==> src/rtl/weight_fetch_sequencer_if.sv <==
// Weight fetch sequencer bundle: loader, BRAM port and MAC stream.
// The sequencer side uses the slave modport.
interface weight_fetch_sequencer_if #(
  parameter int AW = 5,
  parameter int DW = 16
);
  logic          START;
  logic          STALL;
  logic          LD_REQ;
  logic [AW-1:0] LD_ADDR;
  logic [DW-1:0] LD_DATA;
  logic          LD_ACK;
  logic [AW-1:0] BRAM_ADDR;
  logic [DW-1:0] BRAM_DI;
  logic          BRAM_EN;
  logic          BRAM_WE;
  logic [DW-1:0] BRAM_DO;
  logic [DW-1:0] W_OUT;
  logic [AW-1:0] W_IDX;
  logic          W_VALID;
  logic          W_LAST;
  logic          BUSY;
  logic          DONE;

  modport slave (
    input  START, STALL, LD_REQ,
    input  LD_ADDR, LD_DATA, BRAM_DO,
    output LD_ACK, BRAM_ADDR, BRAM_DI,
    output BRAM_EN, BRAM_WE,
    output W_OUT, W_IDX, W_VALID,
    output W_LAST, BUSY, DONE
  );

  modport master (
    output START, STALL, LD_REQ,
    output LD_ADDR, LD_DATA, BRAM_DO,
    input  LD_ACK, BRAM_ADDR, BRAM_DI,
    input  BRAM_EN, BRAM_WE,
    input  W_OUT, W_IDX, W_VALID,
    input  W_LAST, BUSY, DONE
  );
endinterface

==> src/rtl/weight_fetch_sequencer.sv <==
// Shares one single-port weight BRAM between a host loader
// and an in-order weight stream feeding the neuron MAC.
module weight_fetch_sequencer #(
  parameter int DEPTH = 28,
  parameter int AW    = 5,
  parameter int DW    = 16
) (
  input logic CLK,
  input logic RST_N,
  weight_fetch_sequencer_if.slave bus
);

  typedef enum logic [1:0] {
    IDLE, LOAD, FETCH, DRAIN
  } state_e;

  localparam logic [AW-1:0] LAST = AW'(DEPTH - 1);
  localparam logic [AW:0] DEPTH_W = (AW + 1)'(DEPTH);

  state_e        state_q, state_d;
  logic [AW-1:0] cnt_q, cnt_d;
  logic          pend_q, pend_d;
  logic          ack_q, ack_d;
  logic          en_q, en_d;
  logic          we_q, we_d;
  logic [AW-1:0] addr_q, addr_d;
  logic [DW-1:0] di_q, di_d;
  logic [DW-1:0] w_out_q, w_out_d;
  logic [AW-1:0] w_idx_q, w_idx_d;
  logic          w_valid_q, w_valid_d;
  logic          w_last_q, w_last_d;
  logic          busy_q, busy_d;
  logic          done_q, done_d;
  logic          rd;

  always_comb begin
    state_d   = state_q;
    cnt_d     = cnt_q;
    pend_d    = pend_q;
    ack_d     = 1'b0;
    en_d      = 1'b0;
    we_d      = 1'b0;
    addr_d    = addr_q;
    di_d      = di_q;
    done_d    = 1'b0;
    w_out_d   = w_out_q;
    w_idx_d   = w_idx_q;
    // A read issued this cycle lands at the next posedge.
    rd        = en_q & ~we_q;
    w_valid_d = rd;
    w_last_d  = rd & (addr_q == LAST);
    if (rd) begin
      w_out_d = bus.BRAM_DO;
      w_idx_d = addr_q;
    end
    unique case (state_q)
      IDLE: begin
        if (bus.LD_REQ) begin
          state_d = LOAD;
          ack_d   = 1'b1;
          pend_d  = pend_q | bus.START;
          if ({1'b0, bus.LD_ADDR} < DEPTH_W) begin
            en_d   = 1'b1;
            we_d   = 1'b1;
            addr_d = bus.LD_ADDR;
            di_d   = bus.LD_DATA;
          end
        end else if (bus.START | pend_q) begin
          state_d = FETCH;
          pend_d  = 1'b0;
          cnt_d   = '0;
          en_d    = 1'b1;
          addr_d  = '0;
        end
      end
      LOAD: begin
        state_d = IDLE;
        pend_d  = pend_q | bus.START;
      end
      FETCH: begin
        pend_d = pend_q | bus.START;
        if (cnt_q == LAST) begin
          state_d = DRAIN;
        end else if (!bus.STALL) begin
          cnt_d  = cnt_q + 1'b1;
          en_d   = 1'b1;
          addr_d = cnt_q + 1'b1;
        end
      end
      DRAIN: begin
        pend_d  = pend_q | bus.START;
        state_d = IDLE;
        done_d  = 1'b1;
      end
    endcase
    // BUSY stays up through the DONE cycle.
    busy_d = (state_d != IDLE) | done_d;
  end

  always_ff @(posedge CLK or negedge RST_N) begin
    if (!RST_N) begin
      state_q   <= IDLE;
      cnt_q     <= '0;
      pend_q    <= 1'b0;
      ack_q     <= 1'b0;
      en_q      <= 1'b0;
      we_q      <= 1'b0;
      addr_q    <= '0;
      di_q      <= '0;
      w_out_q   <= '0;
      w_idx_q   <= '0;
      w_valid_q <= 1'b0;
      w_last_q  <= 1'b0;
      busy_q    <= 1'b0;
      done_q    <= 1'b0;
    end else begin
      state_q   <= state_d;
      cnt_q     <= cnt_d;
      pend_q    <= pend_d;
      ack_q     <= ack_d;
      en_q      <= en_d;
      we_q      <= we_d;
      addr_q    <= addr_d;
      di_q      <= di_d;
      w_out_q   <= w_out_d;
      w_idx_q   <= w_idx_d;
      w_valid_q <= w_valid_d;
      w_last_q  <= w_last_d;
      busy_q    <= busy_d;
      done_q    <= done_d;
    end
  end

  assign bus.LD_ACK    = ack_q;
  assign bus.BRAM_EN   = en_q;
  assign bus.BRAM_WE   = we_q;
  assign bus.BRAM_ADDR = addr_q;
  assign bus.BRAM_DI   = di_q;
  assign bus.W_OUT     = w_out_q;
  assign bus.W_IDX     = w_idx_q;
  assign bus.W_VALID   = w_valid_q;
  assign bus.W_LAST    = w_last_q;
  assign bus.BUSY      = busy_q;
  assign bus.DONE      = done_q;

endmodule

==> src/flat_wrapper.sv <==
// flat-port wrapper written by rule: the top's interface ports become plain ports
module weight_fetch_sequencer_flat 
#(
  parameter int DEPTH = 28,
  parameter int AW    = 5,
  parameter int DW    = 16
)
  (CLK, RST_N, bus_START, bus_STALL, bus_LD_REQ, bus_LD_ADDR, bus_LD_DATA, bus_BRAM_DO, bus_LD_ACK, bus_BRAM_ADDR, bus_BRAM_DI, bus_BRAM_EN, bus_BRAM_WE, bus_W_OUT, bus_W_IDX, bus_W_VALID, bus_W_LAST, bus_BUSY, bus_DONE);
  weight_fetch_sequencer_if #(.AW(AW), .DW(DW)) bus_i ();
  input logic CLK;
  input logic RST_N;
  input wire logic [$bits(bus_i.START)-1:0] bus_START;
  input wire logic [$bits(bus_i.STALL)-1:0] bus_STALL;
  input wire logic [$bits(bus_i.LD_REQ)-1:0] bus_LD_REQ;
  input wire logic [$bits(bus_i.LD_ADDR)-1:0] bus_LD_ADDR;
  input wire logic [$bits(bus_i.LD_DATA)-1:0] bus_LD_DATA;
  input wire logic [$bits(bus_i.BRAM_DO)-1:0] bus_BRAM_DO;
  output wire logic [$bits(bus_i.LD_ACK)-1:0] bus_LD_ACK;
  output wire logic [$bits(bus_i.BRAM_ADDR)-1:0] bus_BRAM_ADDR;
  output wire logic [$bits(bus_i.BRAM_DI)-1:0] bus_BRAM_DI;
  output wire logic [$bits(bus_i.BRAM_EN)-1:0] bus_BRAM_EN;
  output wire logic [$bits(bus_i.BRAM_WE)-1:0] bus_BRAM_WE;
  output wire logic [$bits(bus_i.W_OUT)-1:0] bus_W_OUT;
  output wire logic [$bits(bus_i.W_IDX)-1:0] bus_W_IDX;
  output wire logic [$bits(bus_i.W_VALID)-1:0] bus_W_VALID;
  output wire logic [$bits(bus_i.W_LAST)-1:0] bus_W_LAST;
  output wire logic [$bits(bus_i.BUSY)-1:0] bus_BUSY;
  output wire logic [$bits(bus_i.DONE)-1:0] bus_DONE;
  assign bus_i.START = bus_START;
  assign bus_i.STALL = bus_STALL;
  assign bus_i.LD_REQ = bus_LD_REQ;
  assign bus_i.LD_ADDR = bus_LD_ADDR;
  assign bus_i.LD_DATA = bus_LD_DATA;
  assign bus_i.BRAM_DO = bus_BRAM_DO;
  assign bus_LD_ACK = bus_i.LD_ACK;
  assign bus_BRAM_ADDR = bus_i.BRAM_ADDR;
  assign bus_BRAM_DI = bus_i.BRAM_DI;
  assign bus_BRAM_EN = bus_i.BRAM_EN;
  assign bus_BRAM_WE = bus_i.BRAM_WE;
  assign bus_W_OUT = bus_i.W_OUT;
  assign bus_W_IDX = bus_i.W_IDX;
  assign bus_W_VALID = bus_i.W_VALID;
  assign bus_W_LAST = bus_i.W_LAST;
  assign bus_BUSY = bus_i.BUSY;
  assign bus_DONE = bus_i.DONE;
  weight_fetch_sequencer #(.DEPTH(DEPTH), .AW(AW), .DW(DW)) u_core (.CLK(CLK), .RST_N(RST_N), .bus(bus_i));
endmodule
==> config.mk <==
export PLATFORM = ihp-sg13g2
export DESIGN_NAME = weight_fetch_sequencer_flat
export DESIGN_NICKNAME = d
export VERILOG_FILES = /design/src/rtl/weight_fetch_sequencer_if.sv /design/src/rtl/weight_fetch_sequencer.sv /design/src/flat_wrapper.sv
export SDC_FILE = /design/constraint.sdc
export NUM_CORES = 1
export LEC_CHECK = 0
export BUFFER_PORTS_ARGS = -buffer_cell sg13g2_buf_2
export CAP_MARGIN = 20
export CORE_ASPECT_RATIO = 0.7
export CORE_MARGIN = 20
export CORE_UTILIZATION = 23
export DETAILED_ROUTE_END_ITERATION = 6
export PLACE_DENSITY = 0.46
export SKIP_LAST_GASP = 1
export SLEW_MARGIN = 5
export SYNTH_ARGS = -nofsm -noshare
export SYNTH_HDL_FRONTEND = slang
export SYNTH_SLANG_ARGS = --single-unit
==> constraint.sdc <==
create_clock -name CLK -period 1.06 [get_ports CLK]
set_clock_uncertainty 0.2 [all_clocks]
set_input_delay 0.212 -clock CLK [delete_from_list [all_inputs] [get_ports CLK]]
set_output_delay 0.212 -clock CLK [all_outputs]
set_load 0.05 [all_outputs]
==> flow_summary.ini, run 1 <==
[timing]
finalSetupTns_ns = -1.438
finalSetupViolCount = 26
max_slew_margin = 0.9182
drv_slew = 0
max_freq_mhz = 871.4
grt_setup_unrepaired = yes
drv_fanout = 1
worst-slew-pin-transition_ns = 0.2050
whs_ns = -0.07934
min_period_ns = 1.148
worst_slack_ns = -0.08758
finalCritPeriodShare = 1.083
hold_viol_final = 1

[place]
dp_worst_setup_slack_ns = -0.1968
dpl.hpwl_um = 7921
gp_congestion = 0.5225
portBuffers = 90

[power]
vdd_ir_drop_max_mv = 16.01
p_leak_nw = 727.8
powerDensity_nw_per_um2 = 1745

[logic_synthesis]
yosys_warnings = 1
synthTopCellsByCount = dfrbpq_1, mux2_1, o21ai_1, a21oi_1, nand3_1
ys_seq_area_frac = 0.6429
yosys.area_share.simple = 0.08438
yosysUniqueCellTypes = 27
yosys.area.top_type = dfrbpq_1
syn-instance-count = 182
synth_nets = 224
synth_xor_area_frac = 0.01337
muxShareOfSynthArea = 0.1754
netlist_top_cells_area = dfrbpq_1, mux2_1, o21ai_1
avgSynthCellArea_um2 = 23.87
synth_comb_area_leader = multiplexers
synth_top_area_frac = 0.6429
synth_compound_area_frac = 0.05179
synth.most_common_cell = dfrbpq_1
synth_area_um2 = 4344
synth_seq_cells = 57
synth_ff_type = dfrbpq_1

[die]
ios = 91
core_um2 = 17940
die_width_um = 204.3
initial_core_util = 0.2421
rows = 29
fp.dieH_um = 155.0
fp.dieArea_um2 = 31650
tapCellCount = 0

[routing]
drt-total-wl_um = 10970
wl_per_cell_um = 28.21
wl_metal3_um = 4961
vias_per_cell = 5.057
num_vias = 1967
wl_metal4_um = 45
wl_metal2_um = 5966
drc = 0
ant_nets = 0
dr.pass1.iters = 4
drt-initial-drc-count = 55

[clock_network]
cts_tree = built
ctsHoldBuffers = 33
cts_buffer_depth = 2
clock_sinks = 57
clk_pin_slew_ns = 0.03
cts_buffers = 17
htreeDepth = 4
root_buffer = buf_8
clk_latency_ns = 0.29

[final_layout]
num_antenna_cells = 0
post_route_cells_drive_above_1_share = 0.4087
fin_nets = 418
syn_to_final_growth_pct = 76.65
fill_cells = 1047

[critical_path]
critPathLaunchType = register
worst_setup_path_end_kind = register
cp.arrival_ns = 1.12
critPathRequiredTime_ns = 1.03
critical_path_class = reg2reg
crit_path_max_fanout = 6

[global_route]
grt_start_max_net_pins = 17
grt-ovfl-total = 0
grt_pass1_wl_um = 16240
antenna_found_initial = 0
grt.total_usage = 0.04730
grt_pass1_vias = 2271

[run_status]
violations = negative hold slack, max-fanout violations, negative setup slack
status = finished, violations left

[job]
drv_cap = 0

[worst_hold_path]
hold_class = in2reg
==> critical path, stage by stage, from the launching register on <==
cell and delay (ns):
dfrbpq_2 0.18, nand3b_1 0.14, o21ai_1 0.17, a21oi_2 0.18, mux2_1 0.17
==> layer usage <==
metal,share of wire,global-route usage,vias up
Metal5,0,0,-
Metal4,0.0041,0,0
Metal3,0.45,0.07957,8
Metal2,0.54,0.1135,873
Metal1,-,-,1086
==> power by group <==
| group | internal [W] | total (W) | switching (W) |
|---|---|---|---|
| Clock | 0.00236 | 0.00323 | 0.000871 |
| Combinational | 0.00270 | 0.00526 | 0.00256 |
| Sequential | 0.00438 | 0.00489 | 0.000514 |
==> layout make-up <==
| class | instances | area [um2] | share of cell area |
|---|---|---|---|
| clock buffer | 25 | 807.4 | 0.1052 |
| sequential | 57 | 2830 | 0.3689 |
| inverter | 7 | 39.92 | 0.005202 |
| timing repair buffer | 184 | 2513 | 0.3275 |
| clock inverter | 7 | 38.10 | 0.004966 |
| multi-input combinational | 109 | 1444 | 0.1882 |
==> path summary, 6_finish.rpt <==
check | endpoint | start | depth (start not counted) | slack [ns]
max in group asynchronous | u_core.bus.W_IDX[3] | RST_N | 4 | 0.09
hold reg to reg | u_core.bus.W_LAST | u_core.bus.BRAM_ADDR[0] | 2 | 0.12
setup reg to reg | u_core.bus.BRAM_ADDR[3] | u_core.cnt_q[2] | 4 | -0.09
hold / removal | u_core.pend_q | bus_START | 3 | -0.08
min in group asynchronous | u_core.bus.BRAM_DI[13] | RST_N | 3 | 0.37
setup / recovery | u_core.bus.BRAM_ADDR[3] | u_core.cnt_q[2] | 4 | -0.09
==> logic make-up (layout without fill, tap and decap cells) <==
logic type                count (synthesis)  in the layout
DFF                                      57             57
xor gates and xnor gates                  4              4
AOI/OAI and AO/OA                        24             24
buffers and inverters                    16            223
muxes                                    42             42
and+or+nand+nor                          39             39
==> state kept, by name, summed over array words and instances (netlist names) <==
signal and flops:
u_core.bus.BRAM_DI 16, u_core.bus.BUSY 1, u_core.bus.BRAM_EN 1, u_core.bus.BRAM_ADDR 5, u_core.bus.W_LAST 1, u_core.pend_q 1
u_core.bus.W_OUT 16, u_core.cnt_q 5, u_core.bus.BRAM_WE 1, u_core.bus.LD_ACK 1, u_core.bus.W_VALID 1, u_core.state_q 2
u_core.bus.DONE 1, u_core.bus.W_IDX 5
==> through the flow <==
step	power, W	instances	util	cell area [um2]
CTS	0.01265	385	0.4025	7221
global route	0.01399	389	0.4276	7673
detailed placement	0.008894	316	0.3113	5585
floorplan	0.007580	182	-	4474
global placement	0.008883	316	0.3113	5585
finish	0.01339	389	0.4276	7673
==> timing repair <==
action,in CTS,in global routing
setup endpoints to repair,48,75
resized for setup,40,70
pin swaps,6,5
endpoints found under the hold margin,39,1
setup buffers,5,4
cloned,0,0
==> placed cells by master (no fill, tap or decap), types with 2 or more instances in the layout <==
| master | synthesis | routed |
|---|---|---|
| mux2_1 | 42 | 42 |
| buf_4 | 4 | 15 |
| nand3_1 | 8 | 8 |
| buf_16 | 0 | 16 |
| nand3b_1 | 2 | 2 |
| nand4_1 | 2 | 2 |
| a21oi_1 | 9 | 9 |
| nand2b_1 | 3 | 2 |
| nor2b_1 | 3 | 2 |
| inv_1 | 7 | 13 |
| o21ai_1 | 13 | 13 |
| dfrbpq_1 | 57 | 36 |
| nor3_1 | 4 | 3 |
| dfrbpq_2 | 0 | 21 |
| nand2_2 | 1 | 2 |
| buf_8 | 0 | 42 |
| xnor2_1 | 2 | 2 |
| buf_2 | 4 | 55 |
| dlygate4sd3_1 | 0 | 33 |
| buf_1 | 1 | 48 |
| xor2_1 | 2 | 2 |
| or2_1 | 2 | 2 |
| and2_1 | 3 | 2 |
| nor2_1 | 6 | 6 |
Power figures use the tool's default switching activity.
==> run 2: changes to the inputs <==
--- a/config.mk
+++ b/config.mk
@@ -9,9 +9,9 @@
 export CAP_MARGIN = 20
 export CORE_ASPECT_RATIO = 0.7
 export CORE_MARGIN = 20
-export CORE_UTILIZATION = 23
+export CORE_UTILIZATION = 45
 export DETAILED_ROUTE_END_ITERATION = 6
-export PLACE_DENSITY = 0.46
+export PLACE_DENSITY = 0.79
 export SKIP_LAST_GASP = 1
 export SLEW_MARGIN = 5
 export SYNTH_ARGS = -nofsm -noshare
==> run 2 against run 1 <==
The run ends with max-fanout violations, negative setup slack unresolved. Register-to-register slack about the same. Worst hold slack better by 0.098 ns. Clock-buffer cell count unchanged. Die area down 39%.
==> flow_summary.ini, run 2 (synthesis results as in run 1) <==
[place]
portBuffers = 90
dpl.hpwl_um = 7188
dp_worst_setup_slack_ns = -0.1579
gp_congestion = 0.5529

[timing]
whs_ns = 0.01851
worst-slew-pin-transition_ns = 0.2016
finalSetupTns_ns = -1.200
max_freq_mhz = 876.1
finalCritPeriodShare = 1.077
worst_slack_ns = -0.08144
hold_viol_final = 0
drv_slew = 0
drv_fanout = 1
grt_setup_unrepaired = yes
finalSetupViolCount = 26
max_slew_margin = 0.9196
min_period_ns = 1.141

[die]
fp.dieArea_um2 = 19240
ios = 91
core_um2 = 9297
tapCellCount = 0
initial_core_util = 0.4672
die_width_um = 157.4
rows = 21
fp.dieH_um = 122.2

[global_route]
grt_start_max_net_pins = 17
grt_pass1_wl_um = 16320
antenna_found_initial = 0
grt_pass1_vias = 2271
grt-ovfl-total = 0
grt.total_usage = 0.08063

[routing]
wl_metal4_um = 249
wl_metal2_um = 6607
drt-initial-drc-count = 174
vias_per_cell = 5.208
dr.pass1.iters = 4
ant_nets = 0
num_vias = 2203
drt-total-wl_um = 11530
wl_per_cell_um = 27.26
top_layer = Metal5
wl_metal3_um = 4663
drc = 0

[critical_path]
path_cells = nand3b_1 > o21ai_1 > a21oi_2 > mux2_1
r2r-end = u_core.bus.BRAM_ADDR[3]
crit_path_max_fanout = 6
worst_setup_path_end_kind = register
r2r_cells = 4
r2r_start = u_core.cnt_q[2]
critPathLaunchType = register
slowest_stage = dfrbpq_2
rrSetupSlack_ns = -0.08
critical_path_class = reg2reg
max_stage_delay_ns = 0.18
critPathRequiredTime_ns = 1.06
cp.arrival_ns = 1.14

[final_layout]
fill_cells = 278
post_route_cells_drive_above_1_share = 0.4374
final_common_cell = buf_1
layout_common_cells = buf_1, buf_8, dfrbpq_2
num_antenna_cells = 0
syn_to_final_growth_pct = 80.03
final_util = 0.8411
fin_nets = 452

[worst_hold_path]
min_path_cells = 4
min_to = u_core.bus.BUSY
holdCritStartpoint = bus_START
hold_class = in2reg

[clock_network]
root_buffer = buf_4
clk_latency_ns = 0.33
clock_sinks = 57
htreeDepth = 4
cts_tree = built
cts_buffer_depth = 2
clk_pin_slew_ns = 0.03
cts_buffers = 17

[power]
vdd_ir_drop_max_mv = 14.40
p_leak_nw = 198.0
powerDensity_nw_per_um2 = 1636

[job]
drv_cap = 0

[run_status]
status = finished, violations left
violations = max-fanout violations, negative setup slack
run 2: cell type report:
class	instances	area (um2)	share of cell area
clock buffers	25	450.0	0.05754
clock inverters	7	38.10	0.004872
repair buffers	218	2972	0.3800
multi-input cells	109	1433	0.1833
inverters	7	38.10	0.004872
flip-flops and latches	57	2889	0.3694
run 2: layer usage:
metal,vias to the layer above,global-route usage
Metal1,1155,-
Metal2,1006,0.2176
Metal3,40,0.1164
Metal4,2,0.002230
Metal5,-,0
run 2: metrics by stage:
stage	instance area (um2)	std cells	power, W
finish	7820	423	0.01280
global route	7820	423	0.01332
CTS	7512	392	0.01239
detailed placement	5587	314	0.008845
global placement	5587	314	0.008746
floorplan	4474	182	0.007580
run 2: power by group:
part / internal, W / switching, W / total [W]
Sequential: 0.00448 / 0.000549 / 0.00503
Clock: 0.00124 / 0.000655 / 0.00189
Combinational: 0.00312 / 0.00275 / 0.00587
run 2: repair_timing:
| item | CTS | global route |
|---|---|---|
| setup buffers | 9 | 34 |
| endpoints found under the hold margin | 41 | 0 |
| endpoints found under the setup margin | 76 | 78 |
| hold buffers | 37 | 0 |
| pin swaps | 6 | 7 |
| resized for setup | 130 | 26 |
run 2: worst max-delay path by stage:
| stage | slack [ns] | depth (start not counted) | start | endpoint |
|---|---|---|---|---|
| global placement | -0.13 | 5 | bus_LD_REQ | u_core.bus.BRAM_ADDR[2] |
| global route | -0.17 | 4 | u_core.cnt_q[2] | u_core.bus.BRAM_ADDR[3] |
| floorplan | -0.07 | 4 | u_core.cnt_q[2] | u_core.bus.BRAM_ADDR[4] |
| CTS | -0.08 | 4 | u_core.cnt_q[3] | u_core.bus.BRAM_ADDR[2] |
| detailed placement | -0.16 | 5 | bus_LD_REQ | u_core.bus.BRAM_ADDR[2] |
| finish | -0.08 | 4 | u_core.cnt_q[2] | u_core.bus.BRAM_ADDR[3] |
run 2: critical path: cells and delay by family (launching register included):
family / cells / cell delay (ns)
and+or+nand+nor: 1 / 0.14
AOI/OAI and AO/OA: 2 / 0.33
DFF: 1 / 0.18
muxes: 1 / 0.17
==> run 3: changes to the inputs <==
--- a/config.mk
+++ b/config.mk
@@ -9,9 +9,9 @@
 export CAP_MARGIN = 20
 export CORE_ASPECT_RATIO = 0.7
 export CORE_MARGIN = 20
-export CORE_UTILIZATION = 45
+export CORE_UTILIZATION = 50
 export DETAILED_ROUTE_END_ITERATION = 6
-export PLACE_DENSITY = 0.79
+export PLACE_DENSITY = 0.83
 export SKIP_LAST_GASP = 1
 export SLEW_MARGIN = 5
 export SYNTH_ARGS = -nofsm -noshare
==> constraint.sdc (replaced) <==
create_clock -name CLK -period 1.3 [get_ports CLK]
set_clock_uncertainty 0.2 [all_clocks]
set_input_delay 0.26 -clock CLK [delete_from_list [all_inputs] [get_ports CLK]]
set_output_delay 0.26 -clock CLK [all_outputs]
set_load 0.05 [all_outputs]
==> run 3 against run 2 <==
Highest routed layer is now Metal4. The run ends with max-fanout violations unresolved. Combinational power fell by 45%. Via count fell by 14%. Register-to-register slack improved by 0.16 ns. Setup slack improved by 0.14 ns. Power fell by 33%. Flip-flop and latch count did not move. Routed wire length fell by 17%. Core utilization fell by 4.8 points.
==> flow_summary.ini, run 3 (synthesis results as in run 1) <==
[final_layout]
finalNonFillerCells = 350
num_antenna_cells = 0
fill_cells = 286
final_util = 0.7933
layout_common_cells = buf_2, dfrbpq_1, mux2_1
final_common_cell = buf_2
syn_to_final_growth_pct = 45.45
post_route_cells_drive_above_1_share = 0.3429
fin_nets = 387

[routing]
dr.pass1.iters = 4
wl_metal3_um = 4413
ant_nets = 0
wl_metal2_um = 5149
drt-initial-drc-count = 45
wl_metal4_um = 63
wl_per_cell_um = 27.50
drt-total-wl_um = 9625
vias_per_cell = 5.403
num_vias = 1891
drc = 0

[power]
pwr-share-clk = 0.168
power_frac_seq = 0.454
vdd_ir_drop_max_mv = 21.26
powerDensity_nw_per_um2 = 1348
combPwrFrac = 0.378
internal_power_w = 0.005709
p_leak_nw = 166.4
p_sw_frac = 0.3298
netSwitchingPower_w = 0.002809

[die]
ios = 91
die_width_um = 151.4
fp.dieArea_um2 = 17860
tapCellCount = 0
initial_core_util = 0.5455
core_um2 = 7963
fp.dieH_um = 118.0
rows = 19

[timing]
worst-slew-pin-transition_ns = 0.2245
finalCritPeriodShare = 0.9536
hold_viol_final = 0
drv_fanout = 1
min_period_ns = 1.240
drv_slew = 0
max_slew_margin = 0.9105
grt_setup_unrepaired = no
finalSetupViolCount = 0
max_freq_mhz = 806.7
finalSetupTns_ns = 0

[job]
drv_cap = 0

[critical_path]
path_cells = dlygate4sd3_1 > buf_2 > nor2b_1 > o21ai_1 > a21oi_2 > mux2_1
crit_family = buffers and inverters
rrSetupSlack_ns = 0.08
critPathRequiredTime_ns = 1.30
max_stage_delay_ns = 0.36
cp_num_buf_inv = 2
worst_setup_path_end_kind = register
cp.arrival_ns = 1.24
slowest_stage = dlygate4sd3_1
crit_path_max_fanout = 6
critPathLaunchType = primary input
critical_path_class = in2reg

[clock_network]
clock_sinks = 57
cts_tree = built
cts_buffers = 17
htreeDepth = 4
root_buffer = buf_4
cts_buffer_depth = 2
clk_pin_slew_ns = 0.03
clk_latency_ns = 0.32

[global_route]
grt-ovfl-total = 0
grt_start_max_net_pins = 17
grt.total_usage = 0.07397
grt_pass1_wl_um = 14440
antenna_found_initial = 0
grt_pass1_vias = 2077

[run_status]
violations = max-fanout violations
status = finished, violations left

[place]
gp_congestion = 0.6000
dpl.hpwl_um = 6848
portBuffers = 90
place_inst = 288

[worst_hold_path]
hold_class = in2reg
-- run 3: cell types whose count changed in the layout (fill, tap and decap cells not counted), sizes merged --
cell,before,now
dlygate4sd2,0,1
dlygate4sd3,37,35
buf,206,134
-- run 3: timing repair --
item,in CTS,in global routing
setup buffers,0,2
endpoints found under the hold margin,35,0
hold buffers,36,0
resized for setup,0,3
endpoints found under the setup margin,0,5
-- run 3: power by group through the flow --
stage          registers (W)  logic, W  clock network (W)
6_report             0.00387   0.00322            0.00144
5_1_grt              0.00394   0.00340            0.00153
4_1_cts              0.00386   0.00320            0.00146
3_5_place_dp         0.00387   0.00311                  0
3_3_place_gp         0.00385   0.00309                  0
2_1_floorplan        0.00493   0.00113                  0
-- run 3: cell type report --
cell class,count,area (um2),share of cell area
clock buffer,17,391.9,0.06203
multi-input combinational,109,1417,0.2243
inverter,7,38.10,0.006031
clock inverter,7,38.10,0.006031
timing repair buffer,153,1640,0.2596
sequential,57,2792,0.4420
-- run 3: final timing paths --
| path | from | to | cells after the start |
|---|---|---|---|
| worst max-delay path | bus_STALL | u_core.bus.BRAM_ADDR[4] | 6 |
| worst min-delay path | bus_LD_ADDR[0] | u_core.bus.BRAM_ADDR[0] | 4 |
| worst max register to register | u_core.state_q[1] | u_core.bus.BRAM_DI[10] | 5 |
| worst min register to register | u_core.bus.BRAM_ADDR[0] | u_core.bus.W_LAST | 2 |
| max in group asynchronous | RST_N | u_core.bus.W_OUT[14] | 3 |
| min in group asynchronous | RST_N | u_core.cnt_q[1] | 2 |
-- run 3: tightest hold or removal path: cells and delay by family --
family / cells / cell delay, ns
muxes: 1 / 0.11
buffers and inverters: 1 / 0.06
AOI/OAI and AO/OA: 1 / 0.05
and+or+nand+nor: 1 / 0.04
-- run 3: routing by layer --
| layer | share of wire | track usage | vias up |
|---|---|---|---|
| Metal5 | 0 | 0 | - |
| Metal4 | 0.0065 | 0 | 0 |
| Metal3 | 0.46 | 0.1210 | 11 |
| Metal2 | 0.53 | 0.1829 | 867 |
| Metal1 | - | - | 1013 |
-- run 3: through the flow --
step	hold WS, ns	cell area, um2	setup WS, ns	power [W]
2_1_floorplan	0.09621	4344	0.05153	0.006060
3_3_place_gp	0.1064	5267	0.08450	0.006938
3_5_place_dp	0.1054	5267	0.05968	0.006980
4_1_cts	0.01398	6285	0.02206	0.008509
5_1_grt	0.02384	6318	0.00004696	0.008865
6_report	0.02574	6318	0.06036	0.008519
